Note: the PDK is modified. The flow below ran on ASAP7 with modified .lib files, in which the cells' delays, pin capacitances and power were randomly rescaled. The results are therefore not those of the original ASAP7. The other PDK files (.lef, .gds, wire RC) are unchanged.

`config.mk`:
```
export PLATFORM = asap7
export DESIGN_NAME = pc_branch_ctrl
export DESIGN_NICKNAME = d
export VERILOG_FILES = /design/src/rtl/core_pkg.sv /design/src/rtl/pc_next_calc.sv /design/src/rtl/pc_branch_ctrl.sv
export SDC_FILE = /design/constraint.sdc
export NUM_CORES = 1
export LEC_CHECK = 0
export ABC_AREA = 1
export BUFFER_PORTS_ARGS = -buffer_cell BUFx2_ASAP7_75t_R
export CAP_MARGIN = 40
export CELL_PAD_IN_SITES_DETAIL_PLACEMENT = 0
export CELL_PAD_IN_SITES_GLOBAL_PLACEMENT = 1
export CORE_AREA = 2.5 2.5 11.9 12.1
export CORNER = WC
export DETAILED_ROUTE_END_ITERATION = 6
export DIE_AREA = 0 0 14.4 14.6
export PLACE_DENSITY = 0.95
export SKIP_CTS_REPAIR_TIMING = 1
export SLEW_MARGIN = 20
export SYNTH_ARGS = -nofsm -noshare
export SYNTH_HDL_FRONTEND = slang
export SYNTH_SLANG_ARGS = --single-unit
export TNS_END_PERCENT = 20
export WC_NLDM_LIB_FILES = /design/modified/asap7sc7p5t_AO_RVT_SS_nldm_211120.lib /design/modified/asap7sc7p5t_INVBUF_RVT_SS_nldm_220122.lib /design/modified/asap7sc7p5t_OA_RVT_SS_nldm_211120.lib /design/modified/asap7sc7p5t_SIMPLE_RVT_SS_nldm_211120.lib /design/modified/asap7sc7p5t_SEQ_RVT_SS_nldm_220123.lib
```
`constraint.sdc`:
```
# times in ps, capacitances in fF
create_clock -name clk -period 850 [get_ports clk]
set_input_delay 85 -clock clk [delete_from_list [all_inputs] [get_ports clk]]
set_output_delay 85 -clock clk [all_outputs]
set_load 2 [all_outputs]
```
`src/rtl/core_pkg.sv`:
```
// rtl/core_pkg.sv - shared core types and default widths
package core_pkg;

    typedef enum logic [1:0] {
        IDLE = 2'd0,
        RUN  = 2'd1,
        DONE = 2'd2
    } state_t;

    // Shared with the instruction memory and decoder so address widths agree
    localparam int DEF_PC_W  = 10;
    localparam int DEF_OFF_W = 8;

endpackage

```
`src/rtl/pc_next_calc.sv`:
```
// rtl/pc_next_calc.sv - combinational next-pc and branch-taken resolution
module pc_next_calc
    import core_pkg::*;
#(
    parameter int PC_W  = DEF_PC_W,
    parameter int OFF_W = DEF_OFF_W
) (
    input  logic [PC_W-1:0]  pc,
    input  logic             jmp,
    input  logic             br_lt,
    input  logic             br_ov,
    input  logic             lt_flag,
    input  logic             ov_flag,
    input  logic [OFF_W-1:0] br_off,
    input  logic [PC_W-1:0]  jmp_tgt,
    output logic [PC_W-1:0]  next_pc,
    output logic             taken
);

    logic            br_taken;
    logic [PC_W-1:0] off_ext;

    // Both conditions may be requested at once; either one takes the single offset
    assign br_taken = (br_lt & lt_flag) | (br_ov & ov_flag);
    assign off_ext  = PC_W'($signed(br_off));
    assign taken    = jmp | br_taken;

    always_comb begin
        next_pc = pc + PC_W'(1);
        if (jmp) begin
            next_pc = jmp_tgt;
        end else if (br_taken) begin
            next_pc = pc + off_ext;
        end
    end

endmodule

```
`src/rtl/pc_branch_ctrl.sv`:
```
// rtl/pc_branch_ctrl.sv - program counter, run/done FSM and retired-instruction counter
module pc_branch_ctrl
    import core_pkg::*;
#(
    parameter int PC_W       = DEF_PC_W,
    parameter int OFF_W      = DEF_OFF_W,
    parameter int START_ADDR = 0,
    parameter int CNT_W      = 16
) (
    input  logic             clk,
    input  logic             rst_n,
    input  logic             start,
    input  logic             stall,
    input  logic             halt_req,
    input  logic             jmp,
    input  logic             br_lt,
    input  logic             br_ov,
    input  logic [OFF_W-1:0] br_off,
    input  logic [PC_W-1:0]  jmp_tgt,
    input  logic             lt_flag,
    input  logic             ov_flag,
    output logic [PC_W-1:0]  pc_out,
    output logic             running,
    output logic             done,
    output logic [CNT_W-1:0] instr_cnt
);

    localparam logic [PC_W-1:0]  START_PC = PC_W'(START_ADDR);
    localparam logic [CNT_W-1:0] CNT_MAX  = '1;

    state_t           state, state_n;
    logic [PC_W-1:0]  pc, pc_n;
    logic [CNT_W-1:0] cnt, cnt_n, cnt_inc;
    logic [PC_W-1:0]  calc_pc;
    logic             taken;

    pc_next_calc #(
        .PC_W  (PC_W),
        .OFF_W (OFF_W)
    ) u_next (
        .pc      (pc),
        .jmp     (jmp),
        .br_lt   (br_lt),
        .br_ov   (br_ov),
        .lt_flag (lt_flag),
        .ov_flag (ov_flag),
        .br_off  (br_off),
        .jmp_tgt (jmp_tgt),
        .next_pc (calc_pc),
        .taken   (taken)
    );

    // Counter sticks at its maximum instead of wrapping
    assign cnt_inc = (cnt == CNT_MAX) ? cnt : cnt + CNT_W'(1);

    always_ff @(posedge clk) begin
        if (!rst_n) begin
            state <= IDLE;
            pc    <= START_PC;
            cnt   <= '0;
        end else begin
            state <= state_n;
            pc    <= pc_n;
            cnt   <= cnt_n;
        end
    end

    always_comb begin
        state_n = state;
        pc_n    = pc;
        cnt_n   = cnt;
        case (state)
            IDLE, DONE: begin
                if (start) begin
                    state_n = RUN;
                    pc_n    = START_PC;
                    cnt_n   = '0;
                end
            end
            RUN: begin
                if (halt_req) begin
                    state_n = DONE;
                    cnt_n   = cnt_inc;
                end else if (!stall) begin
                    pc_n  = taken ? calc_pc : pc + PC_W'(1);
                    cnt_n = cnt_inc;
                end
            end
            default: begin
                state_n = IDLE;
            end
        endcase
    end

    assign pc_out    = pc;
    assign instr_cnt = cnt;
    assign running   = (state == RUN);
    assign done      = (state == DONE);

endmodule

```
`asap7_excerpts/config.mk`:
```
# From asap7/config.mk (excerpt)
# A value set with ?= is a default, which the design's own settings replace.
export DONT_USE_CELLS          = *x1p*_ASAP7* *xp*_ASAP7*
export DONT_USE_CELLS          += SDF* ICG*
export IO_PLACER_H             ?= M4
export IO_PLACER_V             ?= M5
export PLACE_DENSITY ?= 0.60
export MIN_ROUTING_LAYER       ?= M2
export MIN_CLK_ROUTING_LAYER   ?= M4
export MAX_ROUTING_LAYER       ?= M7
```
`asap7_excerpts/tech.lef`:
```
# From asap7/lef/asap7_tech_1x_201209.lef (excerpt)
LAYER M2
  TYPE ROUTING ;
  DIRECTION HORIZONTAL ;
  WIDTH 0.018 ;
  PITCH 0.045 0.036 ;
END M2
LAYER M3
  TYPE ROUTING ;
  DIRECTION VERTICAL ;
  PITCH 0.036 ;
  WIDTH 0.018 ;
END M3
LAYER M4
  TYPE ROUTING ;
  DIRECTION HORIZONTAL ;
  PITCH 0.048 ;
  WIDTH 0.024 ;
END M4
LAYER M5
  TYPE ROUTING ;
  DIRECTION VERTICAL ;
  PITCH 0.048 ;
  WIDTH 0.024 ;
END M5
LAYER M6
  TYPE ROUTING ;
  DIRECTION HORIZONTAL ;
  PITCH 0.064 ;
  WIDTH 0.032 ;
END M6
LAYER M7
  TYPE ROUTING ;
  DIRECTION VERTICAL ;
  PITCH 0.064 ;
  WIDTH 0.032 ;
  TYPE ROUTING ;
  DIRECTION VERTICAL ;
END M7
# From asap7/lef/asap7sc7p5t_28_R_1x_220121a.lef (excerpt)
SITE asap7sc7p5t
  CLASS CORE ;
  SIZE 0.054 BY 0.270 ;
END asap7sc7p5t
```
`asap7_excerpts/setRC.tcl`:
```
# From asap7/setRC.tcl (excerpt)
# kohm/um and fF/um, for estimates until the routed wires are extracted.
set_layer_rc -layer M2 -resistance 4.62311E-02 -capacitance 1.84542E-01
set_layer_rc -layer M3 -resistance 3.63251E-02 -capacitance 1.53955E-01
set_layer_rc -layer M4 -resistance 2.03083E-02 -capacitance 1.89434E-01
set_layer_rc -layer M5 -resistance 1.93005E-02 -capacitance 1.71593E-01
set_layer_rc -layer M6 -resistance 1.18619E-02 -capacitance 1.76146E-01
set_layer_rc -layer M7 -resistance 1.25311E-02 -capacitance 1.47030E-01
set_wire_rc -signal -resistance 3.23151E-02 -capacitance 1.73323E-01
set_wire_rc -clock -resistance 5.13971E-02 -capacitance 1.44549E-01
```
`asap7_excerpts/modified/cells.lib`:
```
/* modified .lib (not the original values) */
/* Excerpt of the modified library that the flow read. It holds, for a selection of cell families,
   the type with the most instances after synthesis (run 1). Some cells of the worst setup path
   after layout (run 1) are included. Delay tables are given for some arcs of that path, cut to the
   rows and columns near its slews and loads. Where several tables fit an arc's edges, the slowest
   sets its delay; tables that set no delay on this path are left out. The other tables are samples,
   cut to their first index points. Units and nominal conditions, the same in each file, are given
   once. Everything else is left out. */
/* /design/modified/asap7sc7p5t_AO_RVT_SS_nldm_211120.lib (modified) */
library (asap7sc7p5t_AO_RVT_SS_nldm_211120) {
  delay_model : table_lookup;
  capacitive_load_unit (1,ff);
  leakage_power_unit : "1pW";
  time_unit : "1ps";
  voltage_unit : "1V";
  nom_voltage : 0.63;
  lu_table_template (delay_template_7x7_x1) {
    variable_1 : input_net_transition;
    variable_2 : total_output_net_capacitance;
  }
  power_lut_template (power_template_7x7_x1) {
    variable_1 : input_transition_time;
    variable_2 : total_output_net_capacitance;
  }
  cell (AOI21x1_ASAP7_75t_R) {
    area : 0.11664;
    leakage_power () {
      value : 1627.89;
    }
    pin (Y) {
      direction : output;
      function : "(!A1 * !B) + (!A2 * !B)";
      timing () {
        related_pin : "B";
        timing_sense : negative_unate;
        timing_type : combinational;
        when : "(A1 * !A2)";
        cell_rise (delay_template_7x7_x1) {
          index_1 ("20, 40");
          index_2 ("1.44, 2.88");
          values ( \
            "30.4795, 42.2181", \
            "38.2499, 50.1305" \
          );
        }
      }
      internal_power () {
        related_pin : "B";
        when : "(!A1 * !A2)";
        rise_power (power_template_7x7_x1) {
          index_1 ("5, 10, 20");
          index_2 ("0.36, 0.72, 1.44");
          values ( \
            "0.254828, 0.257948, 0.260984", \
            "0.250436, 0.252091, 0.256386", \
            "0.245368, 0.246997, 0.248895" \
          );
        }
      }
    }
    pin (A1) {
      direction : input;
      capacitance : 0.957388;
    }
    pin (A2) {
      direction : input;
      capacitance : 0.823377;
    }
    pin (B) {
      direction : input;
      capacitance : 0.991706;
    }
  }
}
/* /design/modified/asap7sc7p5t_INVBUF_RVT_SS_nldm_220122.lib (modified) */
library (asap7sc7p5t_INVBUF_RVT_SS_nldm_211120) {
  lu_table_template (delay_template_7x7_x1) {
    variable_1 : input_net_transition;
    variable_2 : total_output_net_capacitance;
  }
  cell (BUFx2_ASAP7_75t_R) {
    area : 0.0729;
    leakage_power () {
      value : 1338.99;
    }
    pin (Y) {
      direction : output;
      function : "A";
      timing () {
        related_pin : "A";
        timing_sense : positive_unate;
        timing_type : combinational;
        cell_rise (delay_template_7x7_x1) {
          index_1 ("20, 40, 80");
          index_2 ("5.76, 11.52, 23.04, 46.08");
          values ( \
            "64.5695, 91.4832, 144.765, 251.045", \
            "74.4111, 101.204, 154.499, 260.801", \
            "89.4842, 116.466, 169.586, 275.88" \
          );
        }
      }
    }
    pin (A) {
      direction : input;
      capacitance : 0.67871;
    }
  }
  cell (INVx1_ASAP7_75t_R) {
    area : 0.04374;
    leakage_power () {
      value : 601.084;
    }
    pin (Y) {
      direction : output;
      function : "!A";
      timing () {
        related_pin : "A";
        timing_sense : negative_unate;
        timing_type : combinational;
        cell_rise (delay_template_7x7_x1) {
          index_1 ("40, 80, 160");
          index_2 ("0.72, 1.44, 2.88");
          values ( \
            "22.7895, 30.3136, 41.7036", \
            "30.2048, 40.6817, 56.4141", \
            "39.5615, 54.0829, 76.0655" \
          );
        }
      }
    }
    pin (A) {
      direction : input;
      capacitance : 0.54404;
    }
  }
}
/* /design/modified/asap7sc7p5t_OA_RVT_SS_nldm_211120.lib (modified) */
library (asap7sc7p5t_OA_RVT_SS_nldm_211120) {
  lu_table_template (delay_template_7x7_x1) {
    variable_1 : input_net_transition;
    variable_2 : total_output_net_capacitance;
  }
  cell (OA21x2_ASAP7_75t_R) {
    area : 0.10206;
    leakage_power () {
      value : 1821.85;
    }
    pin (Y) {
      direction : output;
      function : "(A1 * B) + (A2 * B)";
      timing () {
        related_pin : "A1";
        timing_sense : positive_unate;
        timing_type : combinational;
        cell_fall (delay_template_7x7_x1) {
          index_1 ("40, 80, 160");
          index_2 ("1.44, 2.88, 5.76");
          values ( \
            "65.612, 73.3624, 86.1317", \
            "76.9398, 85.1298, 98.1691", \
            "93.5208, 101.896, 115.811" \
          );
        }
      }
    }
    pin (A1) {
      direction : input;
      capacitance : 0.682297;
    }
    pin (A2) {
      direction : input;
      capacitance : 0.722089;
    }
    pin (B) {
      direction : input;
      capacitance : 0.707039;
    }
  }
}
/* /design/modified/asap7sc7p5t_SIMPLE_RVT_SS_nldm_211120.lib (modified) */
library (asap7sc7p5t_SIMPLE_RVT_SS_nldm_211120) {
  lu_table_template (delay_template_7x7_x1) {
    variable_1 : input_net_transition;
    variable_2 : total_output_net_capacitance;
  }
  power_lut_template (power_template_7x7_x1) {
    variable_1 : input_transition_time;
    variable_2 : total_output_net_capacitance;
  }
  cell (AND2x2_ASAP7_75t_R) {
    area : 0.08748;
    leakage_power () {
      value : 2755.32;
    }
    pin (Y) {
      direction : output;
      function : "(A * B)";
      timing () {
        related_pin : "B";
        timing_sense : positive_unate;
        timing_type : combinational;
        cell_rise (delay_template_7x7_x1) {
          index_1 ("20, 40, 80, 160");
          index_2 ("2.88, 5.76");
          values ( \
            "38.9142, 49.0294", \
            "45.2459, 55.3389", \
            "54.7204, 65.007", \
            "67.7518, 77.8639" \
          );
        }
      }
      internal_power () {
        related_pin : "B";
        rise_power (power_template_7x7_x1) {
          index_1 ("5, 10, 20");
          index_2 ("1.44, 2.88, 5.76");
          values ( \
            "0.131906, 0.137653, 0.142757", \
            "0.130292, 0.135659, 0.140903", \
            "0.126919, 0.131889, 0.136841" \
          );
        }
      }
    }
    pin (A) {
      direction : input;
      capacitance : 0.438546;
    }
    pin (B) {
      direction : input;
      capacitance : 0.48058;
    }
  }
  cell (MAJx2_ASAP7_75t_R) {
    area : 0.13122;
    leakage_power () {
      value : 3282.59;
    }
    pin (Y) {
      direction : output;
      function : "(A * B) + (A * C) + (B * C)";
      timing () {
        related_pin : "A";
        timing_sense : positive_unate;
        timing_type : combinational;
        cell_rise (delay_template_7x7_x1) {
          index_1 ("5, 10, 20");
          index_2 ("1.44, 2.88");
          values ( \
            "40.5888, 48.1274", \
            "42.5413, 50.0589", \
            "46.6336, 54.1347" \
          );
        }
      }
    }
    pin (A) {
      direction : input;
      capacitance : 0.566998;
    }
    pin (B) {
      direction : input;
      capacitance : 1.06715;
    }
    pin (C) {
      direction : input;
      capacitance : 0.900273;
    }
  }
  cell (NAND2x1_ASAP7_75t_R) {
    area : 0.08748;
    leakage_power () {
      value : 703.731;
    }
    pin (Y) {
      direction : output;
      function : "(!A) + (!B)";
      timing () {
        related_pin : "A";
        timing_sense : negative_unate;
        timing_type : combinational;
        cell_rise (delay_template_7x7_x1) {
          index_1 ("5, 10");
          index_2 ("0.72, 1.44, 2.88");
          values ( \
            "26.5693, 34.9941, 51.4886", \
            "29.4877, 37.9848, 54.5479" \
          );
        }
      }
    }
    pin (A) {
      direction : input;
      capacitance : 0.961895;
    }
    pin (B) {
      direction : input;
      capacitance : 0.961422;
    }
  }
  cell (NOR2x1_ASAP7_75t_R) {
    area : 0.08748;
    leakage_power () {
      value : 1000.87;
    }
    pin (Y) {
      direction : output;
      function : "(!A * !B)";
      timing () {
        related_pin : "A";
        timing_sense : negative_unate;
        timing_type : combinational;
        cell_rise (delay_template_7x7_x1) {
          index_1 ("5, 10");
          index_2 ("0.72, 1.44");
          values ( \
            "25.5188, 34.0285", \
            "28.5055, 37.0784" \
          );
        }
      }
    }
    pin (A) {
      direction : input;
      capacitance : 1.23167;
    }
    pin (B) {
      direction : input;
      capacitance : 1.25191;
    }
  }
  cell (OR3x1_ASAP7_75t_R) {
    area : 0.08748;
    leakage_power () {
      value : 1730.51;
    }
    pin (Y) {
      direction : output;
      function : "(A) + (B) + (C)";
      timing () {
        related_pin : "A";
        timing_sense : positive_unate;
        timing_type : combinational;
        cell_rise (delay_template_7x7_x1) {
          index_1 ("5, 10, 20");
          index_2 ("0.72, 1.44");
          values ( \
            "34.0739, 42.706", \
            "37.1629, 45.8375", \
            "43.3232, 51.9518" \
          );
        }
      }
    }
    pin (A) {
      direction : input;
      capacitance : 0.593113;
    }
    pin (B) {
      direction : input;
      capacitance : 0.551775;
    }
    pin (C) {
      direction : input;
      capacitance : 0.552338;
    }
  }
  cell (XNOR2x2_ASAP7_75t_R) {
    area : 0.16038;
    leakage_power () {
      value : 4854.34;
    }
    pin (Y) {
      direction : output;
      function : "(A * B) + (!A * !B)";
      timing () {
        related_pin : "A";
        timing_sense : positive_unate;
        timing_type : combinational;
        when : "B";
        cell_rise (delay_template_7x7_x1) {
          index_1 ("5, 10, 20");
          index_2 ("1.44, 2.88");
          values ( \
            "51.8837, 61.4589", \
            "54.0369, 63.6154", \
            "58.2807, 67.8417" \
          );
        }
      }
    }
    pin (A) {
      direction : input;
      capacitance : 0.956322;
    }
    pin (B) {
      direction : input;
      capacitance : 0.910318;
    }
  }
}
/* /design/modified/asap7sc7p5t_SEQ_RVT_SS_nldm_220123.lib (modified) */
library (asap7sc7p5t_SEQ_RVT_SS_nldm_220123) {
  lu_table_template (delay_template_7x7) {
    variable_1 : input_net_transition;
    variable_2 : total_output_net_capacitance;
  }
  power_lut_template (passive_power_template_7x1) {
    variable_1 : input_transition_time;
  }
  cell (DFFHQNx1_ASAP7_75t_R) {
    area : 0.2916;
    leakage_power () {
      value : 2140.8;
    }
    pin (QN) {
      direction : output;
      function : "IQN";
      timing () {
        related_pin : "CLK";
        timing_sense : non_unate;
        timing_type : rising_edge;
        cell_fall (delay_template_7x7) {
          index_1 ("40, 80, 160, 320");
          index_2 ("1.44, 2.88, 5.76");
          values ( \
            "104.723, 120.031, 142.327", \
            "117.16, 132.463, 154.756", \
            "134.573, 149.918, 172.212", \
            "159.104, 174.352, 196.712" \
          );
        }
      }
    }
    pin (CLK) {
      direction : input;
      capacitance : 0.433239;
      internal_power () {
        when : "(!D * !QN)";
        fall_power (passive_power_template_7x1) {
          index_1 ("5, 10");
          values ( \
            "0.347503, 0.345883" \
          );
        }
      }
    }
    pin (D) {
      direction : input;
      capacitance : 0.508984;
    }
    ff (IQN,IQNN) {
      clocked_on : "CLK";
      next_state : "!D";
    }
  }
}
```
The following results are with the modified .lib, not the original.
After elaboration in Yosys (flattened, before gate mapping)
Index checks and enable logic that the tools add are counted.

Bits in registers: 28. Input bits: 28. Output and inout port bits: 28. Word-level logic and storage cells: 39.

Add/sub/neg operators: 3. Equal/unequal tests: 8. Muxes and demuxes: 15. Bitwise gates (word level): 4. Reductions and logical operators: 6.

Operators by type and width (number): 16-bit two-way mux (4); 10-bit two-way mux (6); 16-bit case mux with 2 select lines (1); 10-bit case mux with 2 select lines (1); 16-bit by 1-bit adder with 16-bit output (second input constant) (1); 16-bit == test (second input constant) (1); 10-bit by 1-bit adder with 10-bit output (second input constant) (1); 10-bit adder (1); 2-bit != test (second input constant) (4); 2-bit two-way mux (2); 2-bit case mux with 2 select lines (1); 4-bit AND reduction (1); 3-bit != test (second input constant) (1); 3-bit AND reduction (1); 1-bit bitwise AND (2); 2-bit by 1-bit == test with 1-bit output (second input constant) (1); 2-bit == test (second input constant) (1); 2-bit zero test (1); 1-bit bitwise OR (2); 2-bit AND reduction (1); 2-bit nonzero test (1); 2-bit OR reduction (1).

Logic depth before layout (Yosys ltp)
Gate-level depths: netlist (run 1).

Word-level depth: 8. Depth in mapped cells: 13. Depth with buffers taken out: 13.

Modules after synthesis
From an unflattened synthesis (run 1), not the netlist that was laid out.

Cells, all modules: 411. Area, all modules: 42.078 um2.

By module, submodules not included: pc_branch_ctrl (instances 1, cells an instance 278, area an instance 30.254 um2, sequential area each 8.165 um2); pc_next_calc (instances 1, cells an instance 133, area an instance 11.824 um2, sequential area each 0.000 um2).

Worst setup path before layout (run 1)
Ideal clock, no wire load.

Path kind: register -> register. From: reg cnt[0] (netlist: instr_cnt[0]). To: reg cnt[14] (netlist: instr_cnt[14]). Library setup time: 32.1 ps. Arrival: 561.9 ps. Data required time: 817.9 ps. Slack: 256.0 ps. Stages on the path, launching flop included: 11. Buffers on the path: 1. Period minus slack after synthesis: 594.0 ps. Cell sequence: DFFHQNx1 > INVx4 > AND3x2 > AND4x2 > AND4x2 > AND4x2 > AOI21x1 > BUFx6f > AND2x2 > INVx2 > AND2x4.

Longest elaborated chain between the ends: 5. Elaborated cells on any way between the ends: 6. Classes of those cells: add/sub: 1; eq/ne: 1; mux: 4.

Ends and longest elaborated chain: start: declaration (RTL line pc_branch_ctrl.sv:33) `logic [CNT_W-1:0] cnt, cnt_n, cnt_inc;`; start signal: assignment (RTL line pc_branch_ctrl.sv:64) `cnt <= cnt_n;`; 16-bit by 1-bit adder with 16-bit output or 16-bit == test (tied branches) (RTL line pc_branch_ctrl.sv:54) `assign cnt_inc = (cnt == CNT_MAX) ? cnt : cnt + CNT_W'(1);`; 16-bit two-way mux (*) (RTL line pc_branch_ctrl.sv:54); 16-bit two-way mux (RTL line pc_branch_ctrl.sv:84) `end else if (!stall) begin`; 16-bit two-way mux (*) (RTL line pc_branch_ctrl.sv:81) `if (halt_req) begin`; 16-bit case mux with 2 select lines (*) (RTL line pc_branch_ctrl.sv:72) `case (state)`.

Mark *: on every way between the ends. The rest lies on a longest branch, timed or not. The select of a mux whose other input is x is not followed. A chain may end at the register's enable or synchronous reset.

Final worst setup path (run 1)
From: reg state[0]. To: reg cnt[12] (netlist: instr_cnt[12]).

Longest elaborated chain between the ends: 4. Elaborated cells on any way between the ends: 9. Classes of those cells: eq/ne: 4; mux: 1; reduce/logical: 4.

Ends and longest elaborated chain: start: declaration (RTL line pc_branch_ctrl.sv:31) `state_t state, state_n;`; start signal: assignment (RTL line pc_branch_ctrl.sv:62) `state <= state_n;`; 2-bit == test or 2-bit zero test (tied branches) (RTL line pc_branch_ctrl.sv:72); 2-bit OR reduction (RTL line pc_branch_ctrl.sv:72); 2-bit != test (no source line) or 2-bit nonzero test (tied branches); 3-bit AND reduction (no source line).

Several ways; a longest one is shown, not always the timed one.

Use of the excerpt's cells after synthesis (run 1)
Instances and area: INVx1 (number 94, total area 4.112 um2); AND2x2 (number 63, total area 5.511 um2); AOI21x1 (number 50, total area 5.832 um2); DFFHQNx1 (number 28, total area 8.165 um2); OA21x2 (number 23, total area 2.347 um2); NOR2x1 (number 12, total area 1.050 um2); XNOR2x2 (number 9, total area 1.443 um2); BUFx2 (number 7, total area 0.510 um2); OR3x1 (number 5, total area 0.437 um2); MAJx2 (number 2, total area 0.262 um2); NAND2x1 (number 2, total area 0.175 um2); types not in the excerpt (16) (number 100, total area 9.842 um2); total (number 395, total area 39.687 um2).

Cell delays on the worst setup path of the routed design (run 1)
With extracted wires. A load is pins plus wire; the timer also models wire resistance, so a delay can differ from the table's value at that load.

Path kind: register -> register. Clock arrival at the launching flip-flop: 119.0 ps.

Arcs: DFFHQNx1 (arc CLK->QN, transitions rise->fall, input wire delay 0.0 ps, input transition 103.9 ps, fanout 4, load capacitance 2.31 fF, arc delay 131.4 ps); INVx1 (arc A->Y, transitions fall->rise, input wire delay 0.3 ps, input transition 58.5 ps, fanout 4, load capacitance 2.44 fF, arc delay 44.3 ps); AND2x2 (arc B->Y, transitions rise->rise, input wire delay 0.2 ps, input transition 55.9 ps, fanout 8, load capacitance 5.06 fF, arc delay 56.3 ps); INVx1 (arc A->Y, transitions rise->fall, input wire delay 0.8 ps, input transition 46.2 ps, fanout 11, load capacitance 10.39 fF, arc delay 79.1 ps); OA21x2 (arc A1->Y, transitions fall->fall, input wire delay 0.4 ps, input transition 129.8 ps, fanout 3, load capacitance 2.39 fF, arc delay 92.7 ps); AOI21x1 (arc B->Y, transitions fall->rise, input wire delay 0.1 ps, input transition 38.0 ps, fanout 3, load capacitance 2.16 fF, arc delay 43.4 ps); BUFx2 (arc A->Y, transitions rise->rise, input wire delay 0.1 ps, input transition 56.9 ps, fanout 18, load capacitance 17.12 fF, arc delay 131.5 ps); AOI21x1 (arc A2->Y, transitions rise->fall, input wire delay 2.9 ps, input transition 193.0 ps, fanout 1, load capacitance 0.67 fF, arc delay 42.4 ps); INVx1 (arc A->Y, transitions fall->rise, input wire delay 0.1 ps, input transition 51.9 ps, fanout 1, load capacitance 0.97 fF, arc delay 27.9 ps); AND2x4 (arc B->Y, transitions rise->rise, input wire delay 0.1 ps, input transition 32.4 ps, fanout 1, load capacitance 0.54 fF, arc delay 31.3 ps).

Arrival: 804.4 ps. Data required time: 950.3 ps. Slack: 145.9 ps.

The following results are with the modified .lib, not the original.
==> results.sh, run 1 <==
export IMPL_outcome="finished clean"
export IMPL_start_kind="register"
export IMPL_die_y_um=14.6
export IMPL_synth_avg_cell_area_um2=0.100
export IMPL_yosysMostFrequentCell="INVx1"
export IMPL_ir_worst_vdd_mv=0.547
export IMPL_r2r_slack_ps=146
export IMPL_cp_end_kind="register"
export IMPL_yosysWarningCount=1
export IMPL_clock_fmax_mhz=1420
export IMPL_clk_latency_ps=120
export IMPL_synth_nets=424
export IMPL_min_period_over_period=0.828
export IMPL_root_buffer="BUFx2"
export IMPL_grt_max_degree=20
export IMPL_fin_worst_skew_ps=12.0
export IMPL_grt_setup_unrepaired="no"
export IMPL_startpoint="state[0]"
export IMPL_hp_class="input pin to register"
export IMPL_power_density_mw_per_mm2=1450
export IMPL_clock_sinks=28
export IMPL_fin_nets=477
export IMPL_routedWlPerCell_um=1.63
export IMPL_clk_pin_slew_ps=104
export IMPL_drt_first_pass_iters=3
export IMPL_slew_headroom=0.304
export IMPL_gp_congestion=0.543
export IMPL_yosys_area_top_type="DFFHQNx1"
export IMPL_tightest_slew_ps=223
export IMPL_synth_area_um2=39.7
export IMPL_fin_crit_ps=704
export IMPL_hold_viol=0
export IMPL_slew_viol_final=0
export IMPL_coreArea_um2=85.8
export IMPL_htree_levels=1
export IMPL_hp_start="rst_n"
export IMPL_async_reset_ff_frac=0
export IMPL_ys_ff_latch=28
export IMPL_ios=56
export IMPL_start_util=0.463
export IMPL_grt_overflow_total=0
export IMPL_drive_gt1_frac=0.423
export IMPL_crit_arrival_ps=804
export IMPL_antenna_left=0
export IMPL_fin_area_um2=45.3
export IMPL_synth_area_leaders="DFFHQNx1, AOI21x1, AND2x2, INVx1, AND3x1"
export IMPL_worstPathRequired_ps=950
export IMPL_dp_hpwl_um=715
export IMPL_drtIter0Drc=81
export IMPL_numPortBuffers=55
export IMPL_crit_reg2reg_launch="state[0]"
export IMPL_die_w_um=14.4
export IMPL_clk_path_buf_depth=2
export IMPL_dieArea_um2=210
export IMPL_yosysUniqueCellTypes=27
export IMPL_dp_cells=511
export IMPL_ys_seq_area_frac=0.206
export IMPL_leakagePower_uw=0.600
export IMPL_syn_to_final_growth_pct=14.3
export IMPL_drc=0
export IMPL_crit_type="register to register"
export IMPL_drv_cap=0
export IMPL_via_count=3053
export IMPL_postSynthCellCount=395
export IMPL_diodes=0
export IMPL_yosys_most_used_dff="DFFHQNx1"
export IMPL_synth_top_area_frac=0.206
export IMPL_fp_row_count=34
export IMPL_grt_pass1_vias=2917
export IMPL_fin_cells=515
export IMPL_via_per_inst=5.93
export IMPL_grt_first_pass_wirelength_um=1360
export IMPL_tns_ps=0
export IMPL_synth_top_cells_by_count="INVx1, AND2x2, AOI21x1"
export IMPL_drt_wl_total_um=839
export IMPL_grtUsageTotal=0.0485
export IMPL_numCtsBuffers=3
export IMPL_place_area_um2=45.0
export IMPL_critPathMaxFanout=18
export IMPL_finalSetupViolations=0
export IMPL_cts_tree="done"
-- path summary, 6_finish.rpt --
check                   to  depth (start not counted)
min              pc_out[1]                          2
max          instr_cnt[12]                          9
min reg2reg   instr_cnt[9]                          4
max reg2reg  instr_cnt[12]                          9
-- layer usage --
layer  global-route usage  vias up  wire length (µm)  share of wire
M5                 0.0165        0                43          0.051
M6                      0        0                 0              0
M2                  0.102     1570               325           0.39
M7                      0        -                 0              0
M1                      -     1325                 -              -
M4                 0.0230       34                89           0.11
M3                 0.0941      124               381           0.45
-- layout by cell type, fill, tap and decap left out, types with 2 or more instances in the layout --
| master | Yosys | final |
|---|---|---|
| INVx1 | 94 | 93 |
| AND2x2 | 63 | 63 |
| BUFx2 | 7 | 60 |
| AOI21x1 | 50 | 50 |
| AND3x1 | 30 | 30 |
| DFFHQNx1 | 28 | 28 |
| AO21x1 | 24 | 24 |
| OA21x2 | 23 | 23 |
| NOR2x1 | 12 | 12 |
| INVx2 | 9 | 10 |
| XNOR2x2 | 9 | 9 |
| OAI21x1 | 8 | 8 |
| AND2x4 | 6 | 6 |
| OR3x1 | 5 | 5 |
| INVx3 | 4 | 4 |
| INVx4 | 3 | 3 |
| XOR2x2 | 3 | 3 |
| AND4x2 | 3 | 3 |
| NAND2x1 | 2 | 2 |
| AOI211x1 | 2 | 2 |
| AND4x1 | 2 | 2 |
| MAJx2 | 2 | 2 |
-- worst max-delay path, cell delays in order (launching register included) --
cell and delay (ps):
DFFHQNx1 131, INVx1 44, AND2x2 56, INVx1 79
OA21x2 93, AOI21x1 43, BUFx2 131, AOI21x1 42
INVx1 28, AND2x4 31
-- report_power, final --
| group | internal [µW] | leakage (µW) | switching [µW] |
|---|---|---|---|
| sequential | 24.9 | 0.0494 | 0.990 |
| combinational | 12.0 | 0.547 | 13.3 |
| clock | 4.64 | 0.00301 | 9.30 |
-- final cells by class --
class,instances,area [µm²]
fillers,513,40.4
multi-input cells,247,25.4
flip-flops and latches,28,8.16
inverters,111,5.31
repair buffers,57,4.16
well taps,68,1.98
clock buffers,4,0.306
-- through the flow --
step / power (µW) / util / hold WS [ps] / worst slack [ps]
5_1_grt: 68.3 / 0.529 / 14.9 / 107
3_3_place_gp: 52.4 / 0.525 / 136 / 183
6_report: 65.6 / 0.529 / 20.3 / 146
4_1_cts: 66.4 / 0.529 / 17.9 / 143
2_1_floorplan: 47.7 / - / 138 / 256
3_5_place_dp: 52.6 / 0.525 / 138 / 163
-- logic make-up after synthesis --
kind of cell    after synthesis  synth area share
compound gates              108             0.295
simple gates                124             0.285
flops                        28             0.206
buf+inv                     120             0.154
xor+xnor                     12            0.0485
fa+ha+maj                     3            0.0118
-- flip-flops by register name, indices dropped and copies added, names as in the netlist --
register,count
pc_out,10
instr_cnt,16
state,2
Power figures use the tool's default switching activity.
==> inputs of run 2 (changes only) <==
--- a/config.mk
+++ b/config.mk
@@ -10,11 +10,11 @@
 export CAP_MARGIN = 40
 export CELL_PAD_IN_SITES_DETAIL_PLACEMENT = 0
 export CELL_PAD_IN_SITES_GLOBAL_PLACEMENT = 1
-export CORE_AREA = 2.5 2.5 11.9 12.1
+export CORE_AREA = 2.5 2.5 12.9 13.1
 export CORNER = WC
 export DETAILED_ROUTE_END_ITERATION = 6
-export DIE_AREA = 0 0 14.4 14.6
-export PLACE_DENSITY = 0.95
+export DIE_AREA = 0 0 15.4 15.6
+export PLACE_DENSITY = 0.86
 export SKIP_CTS_REPAIR_TIMING = 1
 export SLEW_MARGIN = 20
 export SYNTH_ARGS = -nofsm -noshare
==> constraint.sdc (replaced) <==
# times in ps, capacitances in fF
create_clock -name clk -period 610 [get_ports clk]
set_input_delay 61 -clock clk [delete_from_list [all_inputs] [get_ports clk]]
set_output_delay 61 -clock clk [all_outputs]
set_load 2 [all_outputs]
The following results are with the modified .lib, not the original.
==> results.sh, run 2 (synthesis results as in run 1) <==
export IMPL_outcome="finished clean"
export IMPL_crit_type="register to register"
export IMPL_grt_max_degree=20
export IMPL_ios=56
export IMPL_numPortBuffers=55
export IMPL_worstPathRequired_ps=721
export IMPL_htree_levels=1
export IMPL_clk_pin_slew_ps=109
export IMPL_min_period_over_period=0.990
export IMPL_via_per_inst=5.78
export IMPL_hold_viol=0
export IMPL_tns_ps=0
export IMPL_dieArea_um2=240
export IMPL_mostFrequentLayoutCells="INVx1, BUFx2, AND2x2"
export IMPL_die_w_um=15.4
export IMPL_fin_nets=498
export IMPL_dp_hpwl_um=731
export IMPL_cts_tree="done"
export IMPL_grt_first_pass_wirelength_um=1400
export IMPL_wl_m2_um=326
export IMPL_wl_m3_um=408
export IMPL_drtIter0Drc=61
export IMPL_fin_cells=544
export IMPL_start_kind="register"
export IMPL_via_count=3145
export IMPL_finalSetupViolations=0
export IMPL_root_buffer="BUFx2"
export IMPL_fin_crit_ps=604
export IMPL_clk_latency_ps=121
export IMPL_clk_path_buf_depth=2
export IMPL_clock_fmax_mhz=1660
export IMPL_grtUsageTotal=0.0433
export IMPL_largest_reg_flops=16
export IMPL_hold_depth=4
export IMPL_grt_overflow_total=0
export IMPL_slew_viol_final=0
export IMPL_hp_class="input pin to register"
export IMPL_syn_to_final_growth_pct=19.4
export IMPL_routedWlPerCell_um=1.61
export IMPL_reg2reg_depth=9
export IMPL_dp_cells=524
export IMPL_numCtsBuffers=3
export IMPL_drv_cap=0
export IMPL_grt_setup_unrepaired="yes"
export IMPL_drc=0
export IMPL_power_density_mw_per_mm2=1960
export IMPL_crit_arrival_ps=715
export IMPL_fin_worst_skew_ps=12.0
export IMPL_critPathMaxFanout=7
export IMPL_start_util=0.375
export IMPL_drive_gt1_frac=0.453
export IMPL_gp_congestion=0.560
export IMPL_hold_worst_slack_ps=12.1
export IMPL_coreArea_um2=106
export IMPL_slew_headroom=0.395
export IMPL_clock_sinks=28
export IMPL_tightest_slew_ps=194
export IMPL_grt_pass1_vias=2975
export IMPL_diodes=0
export IMPL_antenna_left=0
export IMPL_drt_first_pass_iters=3
export IMPL_dr_wl_m4_um=74
export IMPL_leakagePower_uw=0.632
export IMPL_cp_end_kind="register"
export IMPL_fp_row_count=38
export IMPL_ir_worst_vdd_mv=0.844
export IMPL_layout_commonest_cell="INVx1"
export IMPL_drt_wl_total_um=878
export IMPL_die_y_um=15.6
-- run 2: cell count changes in the layout (fill, tap and decap cells not counted), sizes merged --
cell,previous run,this run
BUF,61,81
INV,111,112
-- run 2: path summary, 6_finish.rpt --
path                 start       endpoint  slack (ps)
max           instr_cnt[0]   instr_cnt[5]           6
min                  start       state[1]          12
max reg2reg   instr_cnt[0]   instr_cnt[5]           6
min reg2reg  instr_cnt[12]  instr_cnt[12]         137
-- run 2: routing by layer --
metal,up-vias,track usage,share of wire
M7,-,0,0
M6,0,0,0
M5,0,0.0229,0.079
M4,45,0.0179,0.084
M3,114,0.0844,0.46
M2,1619,0.0862,0.37
M1,1367,-,-
-- run 2: through the flow --
step	total power, µW	utilization	worst slack [ps]	cell area (µm²)
floorplan	66.2	-	16.0	39.7
global placement	73.5	0.432	13.2	45.7
detailed placement	73.7	0.432	-2.23	45.7
CTS	91.5	0.435	-16.0	46.0
global route	96.9	0.448	-15.6	47.4
finish	92.8	0.448	6.13	47.4
-- run 2: layout make-up --
| class | count | area, µm² |
|---|---|---|
| fillers | 596 | 58.4 |
| multi-input cells | 247 | 25.6 |
| flip-flops and latches | 28 | 8.16 |
| repair buffers | 78 | 5.80 |
| inverters | 111 | 5.31 |
| well taps | 76 | 2.22 |
| clock buffers | 3 | 0.219 |
| clock inverters | 1 | 0.0729 |
-- run 2: report_power, final --
part           switching (µW)  internal, µW
clock network            13.6          5.06
logic                    19.2          18.2
registers                1.39          34.7
total                    34.2          58.0
-- run 2: worst max-delay path, cell delays in order, from the launching register on --
cell      delay [ps]
DFFHQNx1         144
INVx4             26
AND3x4            42
AND4x2            62
AND4x2            63
AND4x2            64
AOI21x1           46
BUFx3             78
AOI21x1           28
AND2x2            38
==> inputs of run 3 (changes only) <==
--- a/config.mk
+++ b/config.mk
@@ -10,10 +10,10 @@
 export CAP_MARGIN = 40
 export CELL_PAD_IN_SITES_DETAIL_PLACEMENT = 0
 export CELL_PAD_IN_SITES_GLOBAL_PLACEMENT = 1
-export CORE_AREA = 2.5 2.5 12.9 13.1
+export CORE_AREA = 3 3 13.4 13.6
 export CORNER = WC
 export DETAILED_ROUTE_END_ITERATION = 6
-export DIE_AREA = 0 0 15.4 15.6
+export DIE_AREA = 0 0 16.4 16.6
 export PLACE_DENSITY = 0.86
 export SKIP_CTS_REPAIR_TIMING = 1
 export SLEW_MARGIN = 20
The following results are with the modified .lib, not the original.
==> results.sh, run 3 (synthesis results as in run 1) <==
export IMPL_antenna_left=0
export IMPL_crit_type="register to register"
export IMPL_largest_reg_flops=16
export IMPL_clk_latency_ps=125
export IMPL_worstPathRequired_ps=709
export IMPL_power_frac_seq=0.387
export IMPL_crit_arrival_ps=711
export IMPL_violations="negative setup slack"
export IMPL_fin_crit_ps=612
export IMPL_syn_to_final_growth_pct=19.6
export IMPL_critPathMaxFanout=6
export IMPL_tns_ps=-6.10
export IMPL_r2r_slack_ps=-2
export IMPL_multi_input_area_um2=25.7
export IMPL_numCtsBuffers=3
export IMPL_finalPower_uw=93.4
export IMPL_layout_commonest_cell="INVx1"
export IMPL_pwr_share_comb=0.412
export IMPL_dieArea_um2=272
export IMPL_switching_share=0.371
export IMPL_hold_depth=4
export IMPL_die_w_um=16.4
export IMPL_hp_class="input pin to register"
export IMPL_drc=0
export IMPL_path_common_cell="AND4x2"
export IMPL_crit_chain="INVx5 > AND3x4 > AND4x2 > AND4x2 > AND4x2 > AOI21x1 > BUFx6f > AOI21x1 > AND2x4"
export IMPL_min_period_over_period=1.00
export IMPL_gp_congestion=0.554
export IMPL_start_util=0.373
export IMPL_fin_nets=497
export IMPL_root_buffer="BUFx2"
export IMPL_hold_worst_slack_ps=12.3
export IMPL_cts_tree="done"
export IMPL_hold_viol=0
export IMPL_cp_end_kind="register"
export IMPL_fin_worst_skew_ps=17.0
export IMPL_grt_pass1_vias=2938
export IMPL_fill_cells=617
export IMPL_finalSetupViolations=5
export IMPL_fin_area_um2=47.5
export IMPL_cp_depth=9
export IMPL_crit_family="simple AND/OR/NAND/NOR gates"
export IMPL_coreArea_um2=106
export IMPL_reg2reg_depth=9
export IMPL_diodes=0
export IMPL_tightest_slew_ps=194
export IMPL_cpMaxStageDelayCell="DFFHQNx1"
export IMPL_mostFrequentLayoutCells="INVx1, BUFx2, AND2x2"
export IMPL_clock_sinks=28
export IMPL_drtIter0Drc=58
export IMPL_power_density_mw_per_mm2=1970
export IMPL_regArea_um2=8.16
export IMPL_drv_cap=0
export IMPL_clk_pin_slew_ps=118
export IMPL_routedWlPerCell_um=1.71
export IMPL_via_count=3211
export IMPL_outcome="finished with violations"
export IMPL_start_kind="register"
export IMPL_grt_first_pass_wirelength_um=1450
export IMPL_clock_fmax_mhz=1630
export IMPL_p_switching_uw=34.6
export IMPL_numPortBuffers=55
export IMPL_htree_levels=1
export IMPL_crit_buf_inv=2
export IMPL_leakagePower_uw=0.635
export IMPL_fp_row_count=38
export IMPL_grt_max_degree=20
export IMPL_ir_worst_vdd_mv=0.821
export IMPL_slew_viol_final=0
export IMPL_drt_wl_total_um=930
export IMPL_dp_hpwl_um=771
export IMPL_grt_overflow_total=0
export IMPL_pre_cts_ws_ps=-10.6
export IMPL_die_y_um=16.6
export IMPL_slew_headroom=0.395
export IMPL_drive_gt1_frac=0.456
export IMPL_cellInternalPower_uw=58.1
export IMPL_clkPwrFrac=0.201
export IMPL_place_area_um2=45.8
export IMPL_drt_first_pass_iters=4
export IMPL_clk_path_buf_depth=2
export IMPL_grt_setup_unrepaired="yes"
export IMPL_fin_ws_ps=-2.05
export IMPL_ios=56
export IMPL_crit_path_max_incr_delay_ps=137
export IMPL_via_per_inst=5.91
export IMPL_grtUsageTotal=0.0401
-- run 3: cell count changes in the layout (fill, tap and decap cells not counted) --
cell	before	now
BUFx2	77	76
INVx2	10	11
BUFx3	3	2
INVx1	93	92
AND2x4	6	7
AND3x2	1	2
AND2x2	63	62
AND3x1	29	28
BUFx6f	1	2
-- run 3: routing by layer --
metal | routed length (µm) | vias up | GRT usage
M7 | 0 | - | 0
M6 | 0 | 0 | 0
M1 | - | 1365 | -
M2 | 329 | 1659 | 0.0792
M3 | 435 | 141 | 0.0762
M4 | 91 | 46 | 0.0184
M5 | 73 | 0 | 0.0222
-- run 3: worst reg2reg max path: cells and delay by family (launching register included) --
family                 cells  stage delay [ps]
buffers and inverters      2               98
AO/OA/AOI/OAI              2               82
AND/OR/NAND/NOR            5              270
flip-flops                 1              137
-- run 3: final cells by class --
class                      count  area share
multi-input combinational    247       0.541
sequential                    28       0.172
timing repair buffer          77       0.122
inverter                     111       0.112
tap                           76      0.0467
clock buffer                   3     0.00461
clock inverter                 1     0.00154
-- run 3: power groups by stage --
| stage | Clock [µW] | Sequential [µW] | Combinational (µW) |
|---|---|---|---|
| 2_1_floorplan | 0 | 37.1 | 29.1 |
| 3_3_place_gp | 0 | 37.2 | 36.7 |
| 3_5_place_dp | 0 | 37.2 | 37.0 |
| 4_1_cts | 19.3 | 36.2 | 37.1 |
| 5_1_grt | 20.4 | 36.4 | 40.8 |
| 6_report | 18.8 | 36.2 | 38.4 |
-- run 3: stage by stage --
stage / util / instances
after CTS: 0.433 / 528
after global routing: 0.446 / 543
after detailed placement: 0.430 / 524
after floorplan: - / 395
after global placement: 0.430 / 524
final: 0.446 / 543
-- run 3: worst paths after layout --
check | from | end
worst max register to register | instr_cnt[2] | instr_cnt[11]
worst max-delay path | instr_cnt[2] | instr_cnt[11]
worst min-delay path | jmp_tgt[4] | pc_out[4]
worst min register to register | instr_cnt[15] | instr_cnt[15]
